==> src/rtl/mips_io_pkg.sv <==
// Shared constants and types for the memory-mapped UART transmitter.
// Register offsets, STATUS bit positions and TX FSM states.
package mips_io_pkg;
  localparam logic [3:0] TXDATA_OFS = 4'h0;
  localparam logic [3:0] STATUS_OFS = 4'h4;

  localparam int BUSY  = 0;
  localparam int FULL  = 1;
  localparam int EMPTY = 2;
  localparam int OVF   = 3;

  typedef enum logic [1:0] {
    IDLE,
    START,
    DATA,
    STOP
  } tx_state_t;
endpackage

==> src/rtl/sync_fifo.sv <==
// Single-clock show-ahead FIFO; a push while full is taken only
// when a pop is accepted in the same cycle.
module sync_fifo #(
  parameter int WIDTH = 8,
  parameter int DEPTH = 8
) (
  input  logic                     clk,
  input  logic                     reset,
  input  logic                     push,
  input  logic [WIDTH-1:0]         din,
  input  logic                     pop,
  output logic [WIDTH-1:0]         dout,
  output logic                     full,
  output logic                     empty,
  output logic [$clog2(DEPTH):0]   count
);
  localparam int AW = $clog2(DEPTH);

  logic [WIDTH-1:0] mem_q [DEPTH];
  logic [AW-1:0]    wptr_q, rptr_q;
  logic [AW:0]      cnt_q, cnt_d;
  logic             do_push, do_pop;

  assign full    = (cnt_q == (AW+1)'(DEPTH));
  assign empty   = (cnt_q == '0);
  assign count   = cnt_q;
  assign dout    = mem_q[rptr_q];
  assign do_pop  = pop & ~empty;
  assign do_push = push & (~full | do_pop);

  always_comb begin
    cnt_d = cnt_q;
    unique case ({do_push, do_pop})
      2'b10:   cnt_d = cnt_q + (AW+1)'(1);
      2'b01:   cnt_d = cnt_q - (AW+1)'(1);
      default: cnt_d = cnt_q;
    endcase
  end

  always_ff @(posedge clk) begin
    if (reset) begin
      wptr_q <= '0;
      rptr_q <= '0;
      cnt_q  <= '0;
    end else begin
      if (do_push) wptr_q <= wptr_q + AW'(1);
      if (do_pop)  rptr_q <= rptr_q + AW'(1);
      cnt_q <= cnt_d;
    end
  end

  always_ff @(posedge clk) begin
    if (do_push) mem_q[wptr_q] <= din;
  end
endmodule

==> src/rtl/mmio_uart_tx.sv <==
// Memory-mapped 8N1 serial transmitter sitting beside data memory;
// decodes the I/O window, queues bytes and shifts them out.
module mmio_uart_tx #(
  parameter int          CLKS_PER_BIT = 16,
  parameter int          FIFO_DEPTH   = 8,
  parameter logic [31:0] BASE_ADDR    = 32'hFFFF_FFF0
) (
  input  logic        clk,
  input  logic        reset,
  input  logic [31:0] addr,
  input  logic [31:0] wdata,
  input  logic        mem_write,
  output logic [31:0] rdata,
  output logic        io_sel,
  output logic        dmem_we,
  output logic        tx,
  output logic        tx_busy
);
  import mips_io_pkg::*;

  localparam int CW = $clog2(CLKS_PER_BIT);
  localparam int FW = $clog2(FIFO_DEPTH);

  tx_state_t   state_q, state_d;
  logic [CW-1:0] cnt_q, cnt_d;
  logic [2:0]  bit_q, bit_d;
  logic [7:0]  shift_q, shift_d;
  logic        tx_q, tx_d;
  logic        ovf_q, ovf_d;

  logic        wr_tx, wr_st, pop, drop, last;
  logic        f_full, f_empty;
  logic [7:0]  f_dout;
  logic [FW:0] f_cnt;
  logic [3:0]  status;
  logic        unused_ok;

  assign io_sel  = (addr[31:4] == BASE_ADDR[31:4]);
  assign dmem_we = mem_write & ~io_sel;
  assign wr_tx   = mem_write & io_sel & (addr[3:0] == TXDATA_OFS);
  assign wr_st   = mem_write & io_sel & (addr[3:0] == STATUS_OFS);
  // A full FIFO still accepts a byte when the FSM drains one this cycle.
  assign drop    = wr_tx & f_full & ~pop;

  assign tx_busy = (state_q != IDLE) | ~f_empty;
  assign tx      = tx_q;

  always_comb begin
    status        = '0;
    status[BUSY]  = tx_busy;
    status[FULL]  = f_full;
    status[EMPTY] = f_empty;
    status[OVF]   = ovf_q;
    rdata         = '0;
    if (io_sel && addr[3:0] == STATUS_OFS) rdata = {28'b0, status};
  end

  assign unused_ok = ^{wdata[31:8], f_cnt};

  sync_fifo #(
    .WIDTH (8),
    .DEPTH (FIFO_DEPTH)
  ) u_fifo (
    .clk   (clk),
    .reset (reset),
    .push  (wr_tx),
    .din   (wdata[7:0]),
    .pop   (pop),
    .dout  (f_dout),
    .full  (f_full),
    .empty (f_empty),
    .count (f_cnt)
  );

  assign last = (cnt_q == CW'(CLKS_PER_BIT - 1));

  always_comb begin
    state_d = state_q;
    cnt_d   = cnt_q;
    bit_d   = bit_q;
    shift_d = shift_q;
    pop     = 1'b0;
    unique case (state_q)
      IDLE: begin
        if (!f_empty) begin
          pop     = 1'b1;
          shift_d = f_dout;
          cnt_d   = '0;
          state_d = START;
        end
      end
      START: begin
        if (last) begin
          cnt_d   = '0;
          bit_d   = '0;
          state_d = DATA;
        end else cnt_d = cnt_q + CW'(1);
      end
      DATA: begin
        if (last) begin
          cnt_d   = '0;
          shift_d = {1'b0, shift_q[7:1]};
          if (bit_q == 3'd7) state_d = STOP;
          else bit_d = bit_q + 3'd1;
        end else cnt_d = cnt_q + CW'(1);
      end
      STOP: begin
        if (last) begin
          cnt_d   = '0;
          state_d = IDLE;
        end else cnt_d = cnt_q + CW'(1);
      end
      default: state_d = IDLE;
    endcase
  end

  // Line level follows the state being entered so tx stays registered.
  always_comb begin
    unique case (state_d)
      START:   tx_d = 1'b0;
      DATA:    tx_d = shift_d[0];
      default: tx_d = 1'b1;
    endcase
  end

  always_comb begin
    ovf_d = ovf_q;
    if (wr_st && wdata[OVF]) ovf_d = 1'b0;
    if (drop) ovf_d = 1'b1;
  end

  always_ff @(posedge clk) begin
    if (reset) begin
      state_q <= IDLE;
      cnt_q   <= '0;
      bit_q   <= '0;
      shift_q <= '0;
      tx_q    <= 1'b1;
      ovf_q   <= 1'b0;
    end else begin
      state_q <= state_d;
      cnt_q   <= cnt_d;
      bit_q   <= bit_d;
      shift_q <= shift_d;
      tx_q    <= tx_d;
      ovf_q   <= ovf_d;
    end
  end
endmodule
==> config.mk <==
export PLATFORM = ihp-sg13g2
export DESIGN_NAME = mmio_uart_tx
export DESIGN_NICKNAME = d
export VERILOG_FILES = /design/src/rtl/mips_io_pkg.sv /design/src/rtl/sync_fifo.sv /design/src/rtl/mmio_uart_tx.sv
export SDC_FILE = /design/constraint.sdc
export NUM_CORES = 1
export LEC_CHECK = 0
export ABC_AREA = 1
export ABC_CLOCK_PERIOD_IN_PS = 2500
export BUFFER_PORTS_ARGS = -buffer_cell sg13g2_buf_2
export CAP_MARGIN = 20
export CELL_PAD_IN_SITES_DETAIL_PLACEMENT = 0
export CELL_PAD_IN_SITES_GLOBAL_PLACEMENT = 1
export CORE_UTILIZATION = 47
export DETAILED_ROUTE_END_ITERATION = 6
export PLACE_DENSITY = 0.92
export SYNTH_ARGS = -nofsm -noshare
export SYNTH_HDL_FRONTEND = slang
export SYNTH_SLANG_ARGS = --single-unit
==> constraint.sdc <==
create_clock -name clk -period 2.5 [get_ports clk]
set_input_delay 0.375 -clock clk [delete_from_list [all_inputs] [get_ports clk]]
set_output_delay 0.375 -clock clk [all_outputs]
set_load 0.01 [all_outputs]
# After elaboration in Yosys (flattened, before gate mapping)
# Memories as Yosys holds them, arrays and structs flattened. A register that Yosys moved wholly into a read port is not among the register bits.
# Cells that the tools add are included.
# Widths: inputs -> output; s select.
dict set report word_totals {
  output_inout_bits 36
  mem_count 1
  elab_cells 87
  regBits 29
  input_bits 67
  ramBits 64
}
# name words word_bits rd rd_clocked_by_memory_dff write_ports line_no
set mem_list {}
lappend mem_list {u_fifo.mem_q 8 8 1 1 1 sync_fifo.sv:19} ;# logic [WIDTH-1:0] mem_q [DEPTH];
dict set report op_classes {
  eq_ne 16
  bitwise_logic 14
  n_reduce_logical 13
  muxes 27
  n_addsub 6
}
# cell n
set ops {}
lappend ops {{$eq 28x28->1 const B} 1}
lappend ops {{$mux 8} 2}
lappend ops {{$pmux 4 s2} 2}
lappend ops {{$pmux 8 s2} 1}
lappend ops {{$mux 3} 5}
lappend ops {{$mux 4} 3}
lappend ops {{$mux 2} 5}
lappend ops {{$reduce_bool 2->1} 5}
lappend ops {{$add 3x1->3 const B} 3}
lappend ops {{$add 4x1->4 const B} 2}
lappend ops {{$and 1x1->1} 8}
lappend ops {{$eq 2x2->1 const B} 4}
lappend ops {{$eq 4x4->1 const B} 2}
lappend ops {{$logic_not 4->1} 2}
lappend ops {{$ne 2x2->1 const B} 4}
lappend ops {{$pmux 2 s4} 1}
lappend ops {{$eq 2x1->1 const B} 3}
lappend ops {{$mux 1} 6}
lappend ops {{$pmux 3 s2} 1}
lappend ops {{$eq 4x3->1 const B} 1}
lappend ops {{$not 1->1} 4}
lappend ops {{$reduce_and 4->1} 1}
lappend ops {{$sub 4x1->4 const B} 1}
lappend ops {{$eq 3x3->1 const B} 1}
lappend ops {{other kinds (6)} 8}

# Logic depth before layout (Yosys ltp)
# Gate-level depths: netlist of run 1.
dict set report depth {
  word_depth 8
  ltp_mapped 13
  ltp_nobuf 13
}

# Modules after synthesis
# From an unflattened synthesis of run 1, not the netlist that was laid out.
dict set report hier_totals {
  cells_unflattened 608
  hier_area_um2 9011.2
}
# module n_inst area_per_inst_um2 cells_per_inst seq_area_each_um2
set modules_own_cells {}
lappend modules_own_cells {sync_fifo 1 6788.9 425 3772.1}
lappend modules_own_cells {mmio_uart_tx 1 2222.3 183 930.8}

# Least setup slack after synthesis of run 1
# No wires, ideal clock.
dict set report synth_path {
  path_kind {input port to output port}
  start {input addr[21]}
  end {output rdata[1]}
  arrival_time_ps 1058
  stages 8
  t_required_ps 2125
  path_buffers 1
  setup_slack_ps 1067
  path_cell_list {nand2_1 > nor2_2 > nor2b_2 > nand2_1 > inv_1 > nand3b_1 > buf_1 > nor3_1}
}
dict set report synth_between {
  elab_chain_cells 3
}
# element line_no
set synth_lines {}
lappend synth_lines {{start: declaration} mmio_uart_tx.sv:10} ;# input logic [31:0] addr,
lappend synth_lines {{$eq 28x28->1} mmio_uart_tx.sv:38} ;# assign io_sel = (addr[31:4] == BASE_ADDR[31:4]);
lappend synth_lines {{via io_sel} mmio_uart_tx.sv:14} ;# output logic io_sel,
lappend synth_lines {{$logic_and 1x1->1} mmio_uart_tx.sv:55} ;# if (io_sel && addr[3:0] == STATUS_OFS) rdata = {28'b0, status};
lappend synth_lines {{$mux 4} mmio_uart_tx.sv:55}
lappend synth_lines {{end: declaration} mmio_uart_tx.sv:13} ;# output logic [31:0] rdata,
# The timed path passes the listed nets, and every way through them passes these cells.

# Worst setup path in the final report of run 1
dict set report layout_path {
  start {input addr[4]}
  end {output rdata[1]}
}
dict set report layout_between {
  elab_chain_cells 3
}
# element line_no
set layout_lines {}
lappend layout_lines {{$eq 28x28->1} mmio_uart_tx.sv:38}
lappend layout_lines {{$logic_and 1x1->1} mmio_uart_tx.sv:55}
lappend layout_lines {{$mux 4} mmio_uart_tx.sv:55}
# Every way passes these cells.

==> run metrics, run 1 <==
count of antenna-violating nets left after detailed routing=0; post-synthesis to final-layout area growth=17.9%; main area contributors after synthesis=sg13g2_dfrbpq_1 (51%), sg13g2_o21ai_1 (10%), sg13g2_nand2_1 (7.2%); CTS tree=built; most frequent cell after synthesis=sg13g2_o21ai_1; Final Hold Fails=0; pins over their fanout limit=1; headroom to the max-slew limit=0.842; number of vias in the routed layout=4047; fraction of layout cells with a size suffix above 1=0.159; final layout net count=838; prevailing post-synth register cell=sg13g2_dfrbpq_1; number of instances resized during post-cts repair=0; net switching power of the design=1.01 mW; number of buffers added on ports=50; GRT Residual Overflow=0; boundary pin count=approximately 100; FF-to-FF setup slack=0.94 ns; average wire per standard cell=approximately 21 um; cell chosen for the clock root=sg13g2_buf_8; Worst Setup Slack post-DPL=0.649 ns; detailed placer's ending HPWL=12600 um; fraction of power consumed by combinational cells=0.170; detailed-routed wire length on Metal4=272 um; post-detailed-route via-to-cell ratio=about 5.3; global-route usage over all layers=0.0724; category of the critical setup timing path=in -> out; total routed wire length on the Metal2 layer=between 8000 and 9000 um; number of maximum-capacitance constraint violations=0; worst hold slack=approximately 0.23 ns; setup repair after global routing missed its margin=no; number of cells produced by synthesis=roughly 600; Leak=around 560 nW; total power=4.48 mW; Antenna Cells=0; total negative slack=0 ns; Synth cell types=35; worst-path fanout max=5; clock network latency to the later pin of the worst-skew pair=about 0.30 ns; outcome=finished, violations left; Setup violations, final=0; library cell occupying the most area in the post-synthesis netlist=sg13g2_dfrbpq_1; FF+latch count, synth=96; routed length on Metal3=roughly 7100 um; number of well-tap cells placed=0; design internal power=3.47 mW; endpoint required time on the critical path=2.12 ns; fraction of power consumed by the clock network=0.313; largest buffer count on any clock path=2; number of levels in the clock H-tree=4; violated checks=fanout limit; number of warnings printed during yosys synthesis=1; CTS sink cnt=96; via count of the first global-routing pass=4107; critical path data arrival time=1.29 ns; sequential share of power=0.516; RD Place Congestion=0.504; total number of placement rows=36; starting density of the core=0.486; worst hold path type=in -> reg; Avg Synthesized Cell Area=15.4 um^2; total power density per cell area=409 nW/um^2; clock-pin slew reported for the worst setup and hold paths after clock tree synthesis=0.03 ns; initial antenna violation count=0; summed instance area of the synthesized netlist=9280 um^2; number of design rule violations left after detail routing=0; drt pass-1 iters=4; Critical Path Sink Type=output port; ranking of synthesized cells by instance count=sg13g2_o21ai_1 (107), sg13g2_dfrbpq_1 (96), sg13g2_nand2_1 (92), sg13g2_inv_1 (48); Setup WS post-layout=between 0.8 and 0.9 ns; die extent in x=around 180 um; cts-stage hold buffer count=0; pins over their slew limit=0; initial detailed-routing violation count=185; Tightest Pin Transition=0.395 ns; fraction of synthesized cell area taken by the top area cell type=0.507; Achievable Freq=602 MHz; final worst-path cycle share=0.665; Die Height=175 um; largest voltage drop on the vdd net=0.00625 V; pin count of the biggest net entering global routing=17; core region area=19100 um^2; number of clock buffers inserted by TritonCTS=17; proportion of total power due to net switching=0.225; Critical Path Source Type=input pin; WL final=between 15000 and 20000 um; Period minus WS final=1.66 ns; setup clock skew after layout=0.0116 ns; number of buffers inserted to repair setup after CTS=0; first-pass GRT wire length=25800 um; Die Outline Area=30800 um^2; Seq/Total Area, Yosys=0.507
power by group through the flow:
stage	Clock (mW)	Sequential, mW	Combinational (mW)
2_1_floorplan	0	2.30	0.601
6_report	1.40	2.31	0.763
4_1_cts	1.43	2.31	0.758
3_3_place_gp	0	2.32	0.739
3_5_place_dp	0	2.33	0.751
5_1_grt	1.49	2.32	0.862
cell type report:
type                    count  area (um^2)
clock buffers              17          749
fillers                  1062         8130
inverters                  54          312
multi-input cells         393         3570
flip-flops and latches     96         4700
tie cells                 124          900
repair buffers             85          709
placed cells by master, fill, tap and decap left out, drive strengths merged, types with 3 or more instances in the layout:
cell	count
nand2	108
o21ai	107
buf	102
dfrbpq	96
tiehi	96
nor2	59
inv	54
a21oi	35
tielo	28
nand3	22
nand2b	14
nor3	12
nor2b	9
a221oi	7
a22oi	5
nand3b	3
mux2	3
metrics by stage:
stage / instances / cell area [um^2] / utilization
2_1_floorplan: 725 / 10200 / -
3_5_place_dp: 752 / 10200 / 0.534
6_report: 769 / 10900 / 0.574
5_1_grt: 769 / 10900 / 0.574
3_3_place_gp: 752 / 10200 / 0.534
4_1_cts: 769 / 10900 / 0.574
logic make-up (layout without fill, tap and decap cells):
logic type             count (synthesis)  in the layout  synth area share
AND/OR/NAND/NOR                      233            233             0.216
AO/OA/AOI/OAI                        154            154             0.158
buffers and inverters                112            156             0.107
flip-flops                            96             96             0.507
XOR/XNOR                               3              3           0.00469
multiplexers                           3              3           0.00587
other                                  2            124           0.00156
critical path: stages:
cell,delay (ns)
sg13g2_buf_2,0.06
sg13g2_nand2_2,0.05
sg13g2_nor2_2,0.07
sg13g2_nand2_1,0.07
sg13g2_nor2_2,0.07
sg13g2_nand2_1,0.05
sg13g2_inv_1,0.08
sg13g2_nand3b_1,0.21
sg13g2_nor3_1,0.13
sg13g2_buf_2,0.12
sequential cells by signal, indices dropped and copies added, names as in the netlist, named ones only:
register	flops
bit_q	3
cnt_q	4
ovf_q	1
shift_q	8
state_q	2
tx	1
u_fifo.count	4
u_fifo.mem_q	64
u_fifo.rptr_q	3
u_fifo.wptr_q	3
final timing paths:
path | from | end | cells after the start
max reg2reg | state_q[0]$_SDFF_PP0_ | u_fifo.rptr_q[2]$_SDFFE_PP0P_ | 10
min | reset | ovf_q$_SDFFE_PP0P_ | 2
min reg2reg | u_fifo.mem_q[3][0]$_DFFE_PP_ | u_fifo.mem_q[3][0]$_DFFE_PP_ | 2
max | addr[4] | rdata[1] | 10
routing by layer:
metal / share of wire / GRT usage / vias to the layer above
Metal4: 0.017 / 0 / 0
Metal5: 0 / 0 / -
Metal1: - / - / 2240
Metal3: 0.44 / 0.114 / 48
Metal2: 0.55 / 0.183 / 1759
Power figures use the tool's default switching activity.
==> run 2: changes to the inputs <==
--- a/config.mk
+++ b/config.mk
@@ -5,15 +5,15 @@
 export SDC_FILE = /design/constraint.sdc
 export NUM_CORES = 1
 export LEC_CHECK = 0
-export ABC_AREA = 1
-export ABC_CLOCK_PERIOD_IN_PS = 2500
+export ABC_AREA = 0
+export ABC_CLOCK_PERIOD_IN_PS = 1350
 export BUFFER_PORTS_ARGS = -buffer_cell sg13g2_buf_2
 export CAP_MARGIN = 20
 export CELL_PAD_IN_SITES_DETAIL_PLACEMENT = 0
 export CELL_PAD_IN_SITES_GLOBAL_PLACEMENT = 1
-export CORE_UTILIZATION = 47
+export CORE_UTILIZATION = 42
 export DETAILED_ROUTE_END_ITERATION = 6
-export PLACE_DENSITY = 0.92
+export PLACE_DENSITY = 0.84
 export SYNTH_ARGS = -nofsm -noshare
 export SYNTH_HDL_FRONTEND = slang
 export SYNTH_SLANG_ARGS = --single-unit
==> constraint.sdc (replaced) <==
create_clock -name clk -period 1.35 [get_ports clk]
set_input_delay 0.2025 -clock clk [delete_from_list [all_inputs] [get_ports clk]]
set_output_delay 0.2025 -clock clk [all_outputs]
set_load 0.01 [all_outputs]
==> run metrics, run 2 <==
cell chosen for the clock root=sg13g2_buf_8; number of buffers added on ports=50; clock-pin slew reported for the worst setup and hold paths after clock tree synthesis=0.03 ns; headroom to the max-slew limit=0.880; Avg Synthesized Cell Area=21.1 um^2; boundary pin count=103; Achievable Freq=roughly 690 MHz; pins over their slew limit=0; number of vias in the routed layout=~3400; destination of the worst hold path=u_fifo.count[3]$_SDFFE_PP0P_; global-route Metal4 utilization=0.000137; Setup violations, final=65; largest family of logic cells by synthesized area=multiplexers; Metal3 track demand over resource in global routing=0.0953; count of placed standard cells in the final layout, fillers left out=620; via count of the first global-routing pass=3649; multiplexer fraction of the synthesized cell area=0.223; xor and xnor area share after synthesis=0.0146; largest buffer count on any clock path=2; Worst Setup Slack post-DPL=-0.287 ns; pin count of the biggest net entering global routing=17; worst hold path type=in -> reg; main area contributors after synthesis=sg13g2_dfrbpq_1 (53%), sg13g2_mux2_1 (15%), sg13g2_mux4_1 (6.8%); number of clock buffers inserted by TritonCTS=17; routing usage on Metal2=0.185; dpl cells=a little under 600; origin of the worst min-delay path=reset; Synth cell types=38; commonest cells after routing, fill and taps aside=sg13g2_tiehi (96), sg13g2_dfrbpq_1 (93), sg13g2_mux2_1 (76); number of design rule violations left after detail routing=0; clock network latency to the later pin of the worst-skew pair=between 0.2 and 0.3 ns; final worst-path cycle share=1.07; flip-flop count of the largest register after layout=64; GRT Residual Overflow=0; Seq/Total Area, Yosys=0.527; CTS sink cnt=between 90 and 100; post-synthesis to final-layout area growth=26.1%; post-detailed-route via-to-cell ratio=between 5 and 6; setup repair after global routing missed its margin=yes; fraction of synthesized cell area taken by the top area cell type=0.527; violated checks=fanout limit, setup timing; fraction of layout cells with a size suffix above 1=0.189; Tightest Pin Transition=0.300 ns; Antenna Cells=0; Die Height=181 um; total routed wire length on the Metal2 layer=9570 um; FF-to-FF setup slack=-0.1 ns; registers with the most flip-flops=u_fifo.mem_q x64, shift_q x8; first-pass GRT wire length=25100 um; drt pass-1 iters=4; setup clock skew after layout=approximately 0.0024 ns; worst hold path depth=2; Period minus WS final=1.45 ns; global-route usage over all layers=0.0675; total number of placement rows=38; CTS tree=built; total negative slack=-4.06 ns; FF+latch count, synth=96; fraction of the mapped netlist area in simple logic gates=0.116; die extent in x=about 180 um; library cell occupying the most area in the post-synthesis netlist=sg13g2_dfrbpq_1; Final Hold Fails=0; WL final=16100 um; number of levels in the clock H-tree=4; number of warnings printed during yosys synthesis=1; RD Place Congestion=slightly above 0.5; share of the synthesized area in compound gates (AO/OA/AOI/OAI)=0.0432; Critical Path Source Type=register; critical register-to-register path endpoint=ovf_q$_SDFFE_PP0P_; pins over their fanout limit=1; routed length on Metal3=6090 um; total power density per cell area=roughly 690 nW/um^2; number of cells produced by synthesis=423; number of maximum-capacitance constraint violations=0; largest voltage drop on the vdd net=0.00753 V; endpoint required time on the critical path=~1.5 ns; average wire per standard cell=~26 um; post-layout utilization of the core=0.539; worst hold slack=0.0959 ns; Critical Path Sink Type=register; summed instance area of the synthesized netlist=8930 um^2; detailed-routed wire length on Metal4=roughly 370 um; ranking of synthesized cells by instance count=sg13g2_dfrbpq_1 (96), sg13g2_mux2_1 (76), sg13g2_buf_1 (45), sg13g2_nor2_1 (26), sg13g2_a21oi_1 (19); most common library cell in the layout ignoring fill and taps=sg13g2_tiehi; count of antenna-violating nets left after detailed routing=0; gr busiest metal=Metal2; Leak=roughly 680 nW; most frequent cell after synthesis=sg13g2_dfrbpq_1; initial antenna violation count=0; initial detailed-routing violation count=178; critical register-to-register path startpoint=u_fifo.count[1]$_SDFFE_PP0P_; worst-path fanout max=4; R2R cell count=14; core region area=20900 um^2; outcome=finished, violations left; critical path data arrival time=~1.6 ns; final layout net count=689; category of the critical setup timing path=reg -> reg; prevailing post-synth register cell=sg13g2_dfrbpq_1; Setup WS post-layout=-0.0953 ns; Reg with most FFs=u_fifo.mem_q; detailed placer's ending HPWL=11900 um; Die Outline Area=roughly 33000 um^2; starting density of the core=0.427; number of well-tap cells placed=0
==> run 2: critical path: stages (launching register included) <==
cell	delay, ns
sg13g2_dfrbpq_2	0.20
sg13g2_nor3_2	0.10
sg13g2_nand3_1	0.13
sg13g2_buf_1	0.09
sg13g2_buf_2	0.07
sg13g2_buf_2	0.07
sg13g2_buf_1	0.06
sg13g2_buf_1	0.06
sg13g2_buf_1	0.07
sg13g2_buf_1	0.08
sg13g2_buf_1	0.07
sg13g2_buf_1	0.06
sg13g2_buf_1	0.07
sg13g2_or2_1	0.11
sg13g2_a21oi_2	0.06
==> run 2: worst max-delay path by stage <==
stage                                            start  cells past startpoint                      endpoint  slack [ns]
after floorplan                               addr[19]                      8  u_fifo.mem_q[7][0]$_DFFE_PP_        0.02
after global placement                        addr[19]                      9  u_fifo.mem_q[3][6]$_DFFE_PP_       -0.27
after detailed placement                      addr[19]                      9  u_fifo.mem_q[3][0]$_DFFE_PP_       -0.29
after CTS                        state_q[1]$_SDFF_PP0_                      8  u_fifo.mem_q[3][0]$_DFFE_PP_       -0.07
after global routing             state_q[1]$_SDFF_PP0_                      9  u_fifo.mem_q[7][6]$_DFFE_PP_       -0.24
final                     u_fifo.count[1]$_SDFFE_PP0P_                     14            ovf_q$_SDFFE_PP0P_        -0.1
==> run 2: kinds of logic (layout without fill, tap and decap cells) <==
logic type      Yosys count  after routing
flops                    96             96
other cells               2            124
compound gates           40             40
buf+inv                  74            149
xor+xnor                  9              9
mux                      92             92
simple gates            110            110
==> run 2: per-stage QoR <==
step | area, um^2 | power (mW)
floorplan | 9820 | 4.96
finish | 11300 | 7.76
global placement | 10200 | 5.13
detailed placement | 10200 | 5.15
global route | 11300 | 8.02
CTS | 11100 | 7.76
==> run 2: layout make-up <==
type	instances	area (um^2)
clock buffer	17	749
fill	1079	9630
inverter	7	39.9
multi-input combinational	251	3580
sequential	96	4710
tie	124	900
timing repair buffer	125	1280
==> run 2: power by group <==
group	total [mW]	switching, mW	internal, mW
Clock	2.58	0.813	1.77
Combinational	1.09	0.511	0.577
Sequential	4.09	0.0842	4.00
Total	7.76	1.41	6.35
==> run 2: routing by layer <==
layer   part of all wire  vias up
Metal3              0.38       61
Metal1                 -     1829
Metal5            0.0011        -
Metal2              0.60     1525
Metal4             0.023        2
==> run 2: what timing repair did <==
| action | in CTS | in global routing |
|---|---|---|
| gates resized for setup | 8 | 18 |
| endpoints found under the setup margin | 62 | 77 |
| cloned | 0 | 0 |
| pin swaps | 11 | 11 |
| endpoints found under the hold margin | 0 | 0 |
| hold buffers | 0 | 0 |
| setup buffers | 18 | 10 |
